**config.mk**
```make
export PLATFORM = ihp-sg13g2
export DESIGN_NAME = muldiv_unit
export DESIGN_NICKNAME = d
export VERILOG_FILES = /design/src/rtl/muldiv_unit.sv
export SDC_FILE = /design/constraint.sdc
export NUM_CORES = 1
export LEC_CHECK = 0
export ABC_CLOCK_PERIOD_IN_PS = 2900
export BUFFER_PORTS_ARGS = -buffer_cell sg13g2_buf_1
export CAP_MARGIN = 0
export CORE_ASPECT_RATIO = 1.75
export CORE_MARGIN = 24
export CORE_UTILIZATION = 55
export DETAILED_ROUTE_END_ITERATION = 10
export PLACE_DENSITY = 0.76
export SYNTH_ARGS = -nofsm -noshare
export SYNTH_HDL_FRONTEND = slang
export SYNTH_SLANG_ARGS = --single-unit
```
**constraint.sdc**
```tcl
create_clock -name clk -period 2.9 [get_ports clk]
set_clock_uncertainty 0.05 [all_clocks]
set_input_delay 0.58 -clock clk [delete_from_list [all_inputs] [get_ports clk]]
set_output_delay 0.58 -clock clk [all_outputs]
set_load 0.005 [all_outputs]
```
**src/rtl/muldiv_unit.sv**
```systemverilog
// muldiv_unit: iterative RV32M multiply/divide execute unit.
// One result bit per cycle (32 iterations), then a fix-up cycle that applies
// sign correction and special cases and issues a single-cycle RegFile write.
// Fixed latency of 34 cycles from the start cycle to the done cycle.
module muldiv_unit #(
   parameter int XLEN = 32
) (
   input  logic            clk,
   input  logic            rst,
   input  logic            start,
   input  logic [2:0]      op,
   input  logic [XLEN-1:0] a,
   input  logic [XLEN-1:0] b,
   input  logic [4:0]      rd_in,
   output logic            busy,
   output logic            done,
   output logic [XLEN-1:0] din,
   output logic [4:0]      rd,
   output logic            r
);

   localparam logic [1:0] S_IDLE = 2'd0;
   localparam logic [1:0] S_BUSY = 2'd1;
   localparam logic [1:0] S_FIX  = 2'd2;

   logic [1:0]      r_state;
   logic [5:0]      r_cnt;
   logic [2:0]      r_op;
   logic [4:0]      r_rd_cap;
   logic            r_neg_a;
   logic            r_neg_b;
   logic            r_b_zero;
   // r_hi/r_lo: product {hi,lo} for multiply; remainder/quotient for divide.
   logic [XLEN-1:0] r_hi;
   logic [XLEN-1:0] r_lo;
   // r_opnd: multiplicand for multiply, divisor for divide (magnitudes).
   logic [XLEN-1:0] r_opnd;
   logic            r_busy;
   logic            r_done;
   logic            r_wr_n;
   logic [XLEN-1:0] r_din;
   logic [4:0]      r_rd;

   // Operand signedness decoded from the incoming funct3.
   logic            w_a_signed;
   logic            w_b_signed;
   logic            w_a_neg;
   logic            w_b_neg;
   logic [XLEN-1:0] w_a_mag;
   logic [XLEN-1:0] w_b_mag;

   assign w_a_signed = op[2] ? ~op[0] : (op[1:0] != 2'b11);
   assign w_b_signed = op[2] ? ~op[0] : ~op[1];
   assign w_a_neg    = w_a_signed & a[XLEN-1];
   assign w_b_neg    = w_b_signed & b[XLEN-1];
   assign w_a_mag    = w_a_neg ? -a : a;
   assign w_b_mag    = w_b_neg ? -b : b;

   // Shift-add step: add multiplicand into the upper half when the current
   // multiplier bit (LSB of r_lo) is set, then shift the pair right by one.
   logic [XLEN:0]   w_mul_sum;
   assign w_mul_sum = {1'b0, r_hi} + (r_lo[0] ? {1'b0, r_opnd} : {(XLEN+1){1'b0}});

   // Restoring step: shift next dividend bit into the partial remainder and
   // subtract the divisor if it fits. The remainder never exceeds 32 bits.
   logic [XLEN:0]   w_div_shift;
   logic            w_div_ok;
   logic [XLEN-1:0] w_div_sub;
   assign w_div_shift = {r_hi, r_lo[XLEN-1]};
   assign w_div_ok    = (w_div_shift >= {1'b0, r_opnd});
   assign w_div_sub   = w_div_shift[XLEN-1:0] - r_opnd;

   // Fix-up: sign correction of magnitude results and divide-by-zero quotient.
   // Divide-by-zero naturally leaves |a| in the remainder, so restoring the
   // sign of a returns a unmodified. Signed overflow needs no special path:
   // |0x80000000|/1 with matching signs yields 0x80000000 remainder 0.
   logic [2*XLEN-1:0] w_prod;
   logic [2*XLEN-1:0] w_prod_s;
   logic [XLEN-1:0]   w_quo;
   logic [XLEN-1:0]   w_rem;
   logic [XLEN-1:0]   w_result;

   assign w_prod   = {r_hi, r_lo};
   assign w_prod_s = (r_neg_a ^ r_neg_b) ? -w_prod : w_prod;
   assign w_quo    = r_b_zero ? {XLEN{1'b1}} : ((r_neg_a ^ r_neg_b) ? -r_lo : r_lo);
   assign w_rem    = r_neg_a ? -r_hi : r_hi;

   // Select the final result for the captured operation.
   always_comb begin
      w_result = w_prod_s[XLEN-1:0];
      case (r_op)
         3'b000:                 w_result = w_prod_s[XLEN-1:0];
         3'b001, 3'b010, 3'b011: w_result = w_prod_s[2*XLEN-1:XLEN];
         3'b100, 3'b101:         w_result = w_quo;
         default:                w_result = w_rem;
      endcase
   end

   // Control FSM and write-back outputs.
   always_ff @(posedge clk) begin
      if (rst) begin
         r_state  <= S_IDLE;
         r_cnt    <= 6'd0;
         r_busy   <= 1'b0;
         r_done   <= 1'b0;
         r_wr_n   <= 1'b1;
         r_din    <= '0;
         r_rd     <= 5'd0;
         r_op     <= 3'd0;
         r_rd_cap <= 5'd0;
         r_neg_a  <= 1'b0;
         r_neg_b  <= 1'b0;
         r_b_zero <= 1'b0;
      end else begin
         r_done <= 1'b0;
         r_wr_n <= 1'b1;
         case (r_state)
            S_IDLE: begin
               if (start) begin
                  r_op     <= op;
                  r_rd_cap <= rd_in;
                  r_neg_a  <= w_a_neg;
                  r_neg_b  <= w_b_neg;
                  r_b_zero <= (b == '0);
                  r_cnt    <= 6'd0;
                  r_busy   <= 1'b1;
                  r_state  <= S_BUSY;
               end
            end
            S_BUSY: begin
               r_cnt <= r_cnt + 6'd1;
               if (r_cnt == 6'(XLEN - 1)) begin
                  r_state <= S_FIX;
               end
            end
            S_FIX: begin
               r_din   <= w_result;
               r_rd    <= r_rd_cap;
               r_done  <= 1'b1;
               r_wr_n  <= (r_rd_cap == 5'd0);
               r_busy  <= 1'b0;
               r_state <= S_IDLE;
            end
            default: begin
               r_state <= S_IDLE;
            end
         endcase
      end
   end

   // Datapath: operand capture and one multiply/divide iteration per cycle.
   always_ff @(posedge clk) begin
      if (rst) begin
         r_hi   <= '0;
         r_lo   <= '0;
         r_opnd <= '0;
      end else if (r_state == S_IDLE) begin
         if (start) begin
            r_hi   <= '0;
            r_lo   <= op[2] ? w_a_mag : w_b_mag;
            r_opnd <= op[2] ? w_b_mag : w_a_mag;
         end
      end else if (r_state == S_BUSY) begin
         if (r_op[2]) begin
            if (w_div_ok) begin
               r_hi <= w_div_sub;
               r_lo <= {r_lo[XLEN-2:0], 1'b1};
            end else begin
               r_hi <= w_div_shift[XLEN-1:0];
               r_lo <= {r_lo[XLEN-2:0], 1'b0};
            end
         end else begin
            r_hi <= w_mul_sum[XLEN:1];
            r_lo <= {w_mul_sum[0], r_lo[XLEN-1:1]};
         end
      end
   end

   assign busy = r_busy;
   assign done = r_done;
   assign din  = r_din;
   assign rd   = r_rd;
   assign r    = r_wr_n;

endmodule

```
==> results.cfg, run 1 <==
[die]
start_util = 0.558
die_area_um2 = 79200
taps = 0
io_pins = 115
coreArea_um2 = 53000
die_w_um = 223
core.rowCount = 80
die_y_um = 355

[sta]
rsz0062_at_grt = false
finalHoldViolations = 0
finalSetupViolations = 0
slew_violations = 0
finalSetupTns_ns = 0
layout_setup_ws_ns = 0.112
worst_slew_pin_slew_ns = 0.372
whs_ns = 0.249
max_slew_margin = 0.852
layout_min_cycle_time_ns = 2.79
post-route-period-util = 0.961
fmax_mhz = 359
drv_fanout = 1

[cts]
cts_tree = done
cts_hold_buffers = 0
clkLatencyLatePin_ns = 0.30
ctsHtreeMaxLevel = 5
root_buffer = buf_16
cts.sinks = 155
cts_buffers = 49
clk_pin_slew_ns = 0.02
clockBufferDepth = 3

[place]
dp_hpwl_mm = 61.3
io_buffer_count = 114
pre_cts_slack_ns = -0.0122
dp_cells = 2678
place_congestion = 0.551
postPlaceCellArea_um2 = 31200

[setup_path]
reg2reg_to = din[2]$_SDFFE_PP0P_
cp-end-kind = flop
path_class = flop to flop
r2r-start = r_lo[0]$_SDFFE_PP0P_
cp.arrival_ns = 2.92
critical_path.startpoint = r_lo[0]$_SDFFE_PP0P_
worst_setup_path_start_kind = flop
worst_ep_required_time_ns = 3.03
reg2reg_depth = 15
crit_end = din[2]$_SDFFE_PP0P_
worst-path-max-fanout = 5
rrSetupSlack_ns = 0.11

[grt]
grt_pass1_wl_mm = 115
grt_overflow = 0
grt_pass1_vias = 16800
grt_start_max_net_pins = 17
grt_use_total = 0.123
antenna_found_initial = 0

[run_status]
status = finished with violations
violations = max-fanout violations

[logic_synthesis]
synth.area.top_cells = dfrbpq_1 26%, xnor2_1 9.7%, nand2_1 7.8%, o21ai_1 7.7%, a21oi_1 7.3%
ys_dominant_reg_cell = dfrbpq_1
synth_seq_cells = 155
yosysSeqAreaShare = 0.257
ys_top_cells_by_count = 316 x nand2_1, 282 x buf_1, 250 x o21ai_1, 239 x a21oi_1, 223 x nor2_1
synth_cell_types = 37
netlist.area_leader.share = 0.257
yosysWarnings = 1
synth_area_um2 = 29600
synth_area_leader_cell = dfrbpq_1
netlist_instances = 2426
yosysMostFrequentCell = nand2_1
syn_area_per_cell_um2 = 12.2

[detailed_routing]
ant_nets = 0
drcViolationCount = 0
via_count = 17900
via_per_inst = 6.56
drt-initial-drc-count = 1492
wl_per_cell_um = 27.4
wirelength_mm = 74.9
first_pass_iters = 5

[final_layout]
fin_cells = 2734
antennaDiodeCount = 0
nets = 2806
drive_gt1_frac = 0.0326
nFillCells = 2912
utilization = 0.633
multiInputGateArea_um2 = 19100
area_delta_synth_final_pct = 13.4
ff_latch_area_um2 = 7590
design_area_um2 = 33500

[power_and_ir_drop]
pwr_density_cell_nw_per_um2 = 232
p_leak_nw = 1370
ir_drop_v = 0.0103
power_mw = 7.79

[min_path]
hold_class = flop to flop

[job]
drv_cap = 0
## power by group
part / switching, mW / total, mW / internal [mW]
clock: 0.907 / 3.36 / 2.45
combinational: 0.819 / 1.33 / 0.511
sequential: 0.0898 / 3.10 / 3.01
total: 1.82 / 7.79 / 5.97
## area by class of cell
type                            instances  share of cell area
Sequential cell                       155               0.226
Clock inverter                          5            0.000811
Timing Repair Buffer                  422              0.0931
Multi-Input combinational cell       1878               0.569
Tie cell                              155              0.0335
Inverter                               70              0.0114
Clock buffer                           49              0.0663
## worst max-delay path, cell delays in order, from the launching register on
cell	delay, ns
dfrbpq_1	0.19
nor4_2	0.17
and4_1	0.20
nand4_1	0.15
or4_1	0.21
or3_1	0.21
or4_1	0.20
or3_1	0.20
nor3_2	0.12
and2_1	0.15
buf_2	0.12
a21oi_1	0.09
xor2_1	0.11
a221oi_1	0.26
buf_1	0.17
nor2_1	0.05
## sequential cells by signal (all words and copies together), names as in the netlist, 2 cells and up
register and flops:
r_state 2, din 32, r_op 3, rd 5, r_rd_cap 5, r_opnd 32, r_lo 32, r_hi 32
r_cnt 6
## timing repair
action                                  in CTS  in global routing
resized for setup                            0                 13
setup buffers                                0                  2
endpoints found under the setup margin       0                 26
## how the worst min path moves through the flow
stage                          startpoint                 endpoint  slack (ns)  cells past startpoint
global placement    r_cnt[5]$_SDFFE_PP0P_  r_state[1]$_SDFFE_PP0P_        0.23                      1
global route        r_cnt[5]$_SDFFE_PP0P_  r_state[1]$_SDFFE_PP0P_        0.26                      1
CTS                 r_cnt[5]$_SDFFE_PP0P_  r_state[1]$_SDFFE_PP0P_        0.25                      1
finish                 rd[1]$_SDFFE_PP0P_       rd[1]$_SDFFE_PP0P_        0.25                      2
floorplan           r_cnt[5]$_SDFFE_PP0P_  r_state[1]$_SDFFE_PP0P_        0.21                      1
detailed placement  r_cnt[5]$_SDFFE_PP0P_  r_state[1]$_SDFFE_PP0P_        0.25                      1
## cells by family after synthesis
kind of cell / count (synthesis) / share of synthesized area
and+or+nand+nor: 889 / 0.252
AOI/OAI and AO/OA: 652 / 0.219
buffers and inverters: 392 / 0.0988
xor gates and xnor gates: 272 / 0.134
DFF: 155 / 0.257
muxes: 65 / 0.0399
other: 1 / 0.000245
## routing by layer
metal   vias to the layer above  wire [um]  global-route usage
Metal5                        -         55                   0
Metal4                       12       9950              0.0281
Metal3                     1112      27000               0.155
Metal2                     8080      37900               0.332
Metal1                     8742          -                   -
## placed cells by master (no fill, tap or decap), types with 48 or more instances in the layout
cell | synthesis | final
xor2_1 | 75 | 75
dfrbpq_1 | 155 | 155
nor2_1 | 223 | 223
nand2b_1 | 53 | 52
a21oi_1 | 239 | 237
buf_16 | 1 | 49
nand3_1 | 48 | 48
nor2b_1 | 54 | 53
inv_1 | 70 | 75
xnor2_1 | 197 | 197
tiehi | 1 | 155
mux2_1 | 65 | 65
a22oi_1 | 76 | 76
a221oi_1 | 54 | 54
o21ai_1 | 250 | 250
buf_1 | 282 | 403
nand2_1 | 316 | 316
Power figures use the tool's default switching activity.
==> run 2, diff against run 1 <==
--- a/config.mk
+++ b/config.mk
@@ -7,3 +7,3 @@
 export LEC_CHECK = 0
-export ABC_CLOCK_PERIOD_IN_PS = 2900
+export ABC_CLOCK_PERIOD_IN_PS = 2420
 export BUFFER_PORTS_ARGS = -buffer_cell sg13g2_buf_1
==> constraint.sdc (replaced) <==
create_clock -name clk -period 2.42 [get_ports clk]
set_clock_uncertainty 0.05 [all_clocks]
set_input_delay 0.484 -clock clk [delete_from_list [all_inputs] [get_ports clk]]
set_output_delay 0.484 -clock clk [all_outputs]
set_load 0.1 [all_outputs]
==> run 2 against run 1 <==
Compared with the run above:
- the run ends with max-fanout violations, negative setup slack unresolved
- global-route usage is 0.68 points higher
- critical path depth rose by 1
- clock power increased by 20%
- sequential share of layout area decreased by 1.7 points
- highest routed layer unchanged
- largest power group unchanged
- wire length increased by 7.9%
- die area is the same
- critical endpoint is now din[8]$_SDFFE_PP0P_
- first-iteration DRC count rose by 35%
- final cell count is 9.8% higher
- sequential cell count stayed put
- clock-buffer cell count is the same
==> results.cfg, run 2 (synthesis gave the netlist of run 1 again) <==
[run_status]
status = finished with violations
violations = max-fanout violations, negative setup slack

[sta]
max_slew_margin = 0.773
post-route-period-util = 1.09
worst_slew_pin_slew_ns = 0.570
drv_fanout = 1
slew_violations = 0
layout_min_cycle_time_ns = 2.65
fmax_mhz = 378
finalSetupViolations = 31
rsz0062_at_grt = true
layout_setup_ws_ns = -0.229
finalHoldViolations = 0

[detailed_routing]
via_per_inst = 6.47
drcViolationCount = 0
wirelength_mm = 80.8
ant_nets = 0
via_count = 19400
wl_per_cell_um = 26.9
first_pass_iters = 5
wl_metal4_mm = 12.4
drt-initial-drc-count = 2018
wl_metal2_mm = 39.9
dr_wl_metal3_mm = 28.4

[place]
io_buffer_count = 114
place_congestion = 0.544
dp_hpwl_mm = 63.6
pre_cts_slack_ns = -0.327

[setup_path]
cp-end-kind = flop
rrSetupSlack_ns = -0.23
reg2reg_to = din[8]$_SDFFE_PP0P_
r2r-start = r_lo[1]$_SDFFE_PP0P_
worst_ep_required_time_ns = 2.55
worst-path-max-fanout = 7
reg2reg_depth = 16
path_class = flop to flop
worst_setup_path_start_kind = flop
cp.arrival_ns = 2.78

[power_and_ir_drop]
ir_drop_v = 0.0144
pwr_density_cell_nw_per_um2 = 264
p_leak_nw = 1250

[cts]
root_buffer = buf_16
clk_pin_slew_ns = 0.02
clockBufferDepth = 3
clkLatencyLatePin_ns = 0.31
cts_tree = done
cts_hold_buffers = 0
cts_buffers = 49
ctsHtreeMaxLevel = 5
cts.sinks = 155

[grt]
grt_pass1_wl_mm = 121
grt_use_total = 0.130
grt_start_max_net_pins = 17
grt_overflow = 0
antenna_found_initial = 0
grt_pass1_vias = 17600

[die]
start_util = 0.558
taps = 0
die_y_um = 355
io_pins = 115
die_area_um2 = 79200
core.rowCount = 80
die_w_um = 223
coreArea_um2 = 53000

[final_layout]
final_common_cell = buf_1
utilization = 0.688
drive_gt1_frac = 0.0946
nFillCells = 2634
nets = 3074
antennaDiodeCount = 0
layout_common_cells = 585 x buf_1, 309 x nand2_1, 250 x o21ai_1
area_delta_synth_final_pct = 23.2

[min_path]
min_from = r_cnt[5]$_SDFFE_PP0P_
whs_path_depth = 1
hold_path_end = r_state[1]$_SDFFE_PP0P_
hold_class = flop to flop

[job]
drv_cap = 0
run 2: final cells by class:
class | count | area [um^2] | area share
clock buffer | 49 | 2220 | 0.0610
inverter | 70 | 381 | 0.0105
timing repair buffer | 690 | 5490 | 0.151
multi-input combinational | 1878 | 19600 | 0.537
clock inverter | 5 | 27.2 | 0.000747
sequential | 155 | 7620 | 0.209
tie | 155 | 1120 | 0.0309
run 2: how the worst max path moves through the flow:
stage                                     from                     to  slack, ns  cells after the start
after floorplan                           a[1]  r_lo[31]$_SDFFE_PP0P_      -0.35                     18
after global placement                    a[1]  r_lo[31]$_SDFFE_PP0P_      -0.27                     15
after detailed placement                  a[1]  r_lo[31]$_SDFFE_PP0P_      -0.33                     15
after CTS                 r_lo[3]$_SDFFE_PP0P_   din[18]$_SDFFE_PP0P_      -0.16                     15
after global routing      r_lo[1]$_SDFFE_PP0P_    din[5]$_SDFFE_PP0P_      -0.30                     16
final                     r_lo[1]$_SDFFE_PP0P_    din[8]$_SDFFE_PP0P_      -0.23                     16
run 2: layer usage:
layer	part of all wire	vias up	GRT usage
Metal5	0.0015	-	0
Metal2	0.49	8702	0.353
Metal3	0.35	1438	0.161
Metal4	0.15	16	0.0298
Metal1	-	9280	-
run 2: what timing repair did:
action                     4_1_cts  5_1_grt
setup buffers                   10       39
pin swaps                       21       56
gates resized for setup         26      105
setup endpoints to repair       54       76
run 2: power by group:
| part | switching, mW | internal (mW) |
|---|---|---|
| clock network | 1.10 | 2.94 |
| registers | 0.0816 | 3.61 |
| logic | 1.12 | 0.762 |
| total | 2.31 | 7.31 |
run 2: worst max-delay path, cell delays in order (launching register included):
cell and delay [ns]:
dfrbpq_2 0.18, nor4_2 0.20, and4_1 0.21, nand4_1 0.13, or4_1 0.24, or3_1 0.18, or4_1 0.18, or3_1 0.16
nor3_2 0.08, and2_2 0.16, buf_2 0.11, buf_8 0.09, a21oi_2 0.06, xnor2_1 0.11, a221oi_1 0.17, buf_2 0.15
a21oi_2 0.06
run 2: stage by stage:
| step | power (mW) | hold WS, ns | TNS [ns] | cell area [um^2] | cells |
|---|---|---|---|---|---|
| after global routing | 9.91 | 0.233 | -8.38 | 36400 | 3002 |
| after CTS | 9.50 | 0.234 | -2.63 | 35700 | 2966 |
| after global placement | 5.39 | 0.226 | -3.08 | 33200 | 2903 |
| final | 9.61 | 0.251 | -4.65 | 36400 | 3002 |
| after floorplan | 4.90 | 0.214 | -5.95 | 30800 | 2580 |
| after detailed placement | 5.44 | 0.238 | -8.70 | 33200 | 2903 |
==> run 3, diff against run 2 <==
Settings changed: PLACE_DENSITY 0.76 to 0.8.
==> run 3 against run 2 <==
Compared with the run above:
- worst setup slack worse by 0.16 ns
- total power is 0.99% higher
- final cell count up 0.77%
- register-to-register slack worse by 0.16 ns
- the flow still finishes with violations (max-fanout violations, negative setup slack)
- sequential cell count is the same
==> results.cfg, run 3 (synthesis gave the netlist of run 1 again) <==
[final_layout]
fin_cells = 3025
antennaDiodeCount = 0
drive_gt1_frac = 0.0972
layout_common_cells = 591 x buf_1, 310 x nand2_1, 250 x o21ai_1
final_common_cell = buf_1
area_delta_synth_final_pct = 24.6
nets = 3097

[grt]
grt.busiest_layer = Metal2
antenna_found_initial = 0
grt.metal2_usage = 0.372
grt_pass1_vias = 17800
grt_start_max_net_pins = 17
grt_use_total = 0.136
grt_overflow = 0
grt_pass1_wl_mm = 126
grtUsagemetal3 = 0.158
grt_use_metal4 = 0.0414

[power_and_ir_drop]
p_leak_nw = 1270
pwr_density_cell_nw_per_um2 = 263
power_mw = 9.71
ir_drop_v = 0.00657

[cts]
cts_buffers = 49
ctsHtreeMaxLevel = 5
cts.sinks = 155
cts_tree = done
clkLatencyLatePin_ns = 0.30
clockBufferDepth = 3
clk_pin_slew_ns = 0.02
root_buffer = buf_16

[detailed_routing]
drcViolationCount = 0
wl_per_cell_um = 28.1
first_pass_iters = 5
ant_nets = 0
drt-initial-drc-count = 2079
via_per_inst = 6.66
via_count = 20100
wirelength_mm = 85.0

[setup_path]
reg2reg_depth = 16
cpPeakStageDelay_ns = 0.31
cp-end-kind = flop
worst-path-max-fanout = 5
path_class = flop to flop
rrSetupSlack_ns = -0.39
critPathBufInv = 3
cp.arrival_ns = 2.94
worst_ep_required_time_ns = 2.55
worst-path-stages = 16
crit_family = simple AND/OR/NAND/NOR gates
worst_setup_path_start_kind = flop
cp_slowest_cell = a221oi_1
crit_path_cell_trace = nor4_2 -> and4_1 -> nand4_1 -> or4_1 -> or3_1 -> or4_1 -> or3_1 -> nor3_2 -> buf_2 -> nand2_2 -> buf_8 -> o21ai_1 -> xnor2_1 -> a221oi_1 -> buf_2 -> nor2_2

[min_path]
whs_path_depth = 2
hold_class = flop to flop

[sta]
layout_min_cycle_time_ns = 2.81
finalSetupTns_ns = -9.17
finalHoldViolations = 0
rsz0062_at_grt = true
drv_fanout = 1
finalSetupViolations = 35
layout_setup_ws_ns = -0.389
whs_ns = 0.245
worst_slew_pin_slew_ns = 0.470
fmax_mhz = 356
post-route-period-util = 1.16
max_slew_margin = 0.812
slew_violations = 0

[die]
io_pins = 115
core.rowCount = 80
coreArea_um2 = 53000
die_w_um = 223
die_y_um = 355
start_util = 0.558
taps = 0
die_area_um2 = 79200

[run_status]
violations = max-fanout violations, negative setup slack
status = finished with violations

[place]
io_buffer_count = 114
dp_hpwl_mm = 64.4
dp_cells = 2923
place_congestion = 0.551
pre_cts_slack_ns = -0.321

[job]
drv_cap = 0
==> run 3: cell count changes in the layout (fill, tap and decap cells not counted), moves of 2 or more <==
cell,before,now
a21oi_1,201,199
nor3_2,15,10
buf_4,12,14
dfrbpq_2,14,11
dfrbpq_1,141,144
buf_8,13,25
a21oi_2,40,42
buf_16,50,52
nor3_1,37,42
buf_1,585,591
==> run 3: worst reg2reg max path: cells and delay by family, from the launching register on <==
family                    cells  stage delay [ns]
and+or+nand+nor              10             1.56
buffers and inverters         3             0.41
xor gates and xnor gates      1             0.09
AOI/OAI and AO/OA             2             0.41
DFF                           1             0.18
==> run 3: metal layers <==
layer | wire [um] | vias up | share of wire
Metal1 | - | 9326 | -
Metal2 | 40400 | 8969 | 0.48
Metal3 | 28800 | 1822 | 0.34
Metal4 | 15800 | 23 | 0.19
Metal5 | 35 | - | 0.00041
==> run 3: final timing paths <==
path,start,endpoint
max reg2reg,r_lo[3]$_SDFFE_PP0P_,din[6]$_SDFFE_PP0P_
max,r_lo[3]$_SDFFE_PP0P_,din[6]$_SDFFE_PP0P_
min reg2reg,rd[1]$_SDFFE_PP0P_,rd[1]$_SDFFE_PP0P_
min,rd[1]$_SDFFE_PP0P_,rd[1]$_SDFFE_PP0P_
==> run 3: repair_timing <==
item	CTS	global route
setup buffers	11	44
pin swaps	23	85
hold buffers	0	0
resized for setup	35	132
setup endpoints to repair	57	74
gates cloned	0	0
endpoints found under the hold margin	0	0
==> run 3: layout make-up <==
type / instances / area, um^2
Inverter: 70 / 381
Clock buffer: 49 / 2220
Timing Repair Buffer: 713 / 5940
Clock inverter: 5 / 27.2
Multi-Input combinational cell: 1878 / 19500
Sequential cell: 155 / 7610
Fill cell: 2477 / 16100
Tie cell: 155 / 1120
==> run 3: stage by stage <==
stage	util	instance area (um^2)
6_report	0.696	36900
4_1_cts	0.677	35900
3_5_place_dp	0.630	33400
2_1_floorplan	-	30800
3_3_place_gp	0.630	33400
5_1_grt	0.696	36900
==> run 3: where the power goes <==
part           internal (mW)  switching (mW)
Sequential              3.61          0.0859
Clock                   2.94            1.11
Combinational          0.799            1.17
Total                   7.34            2.37
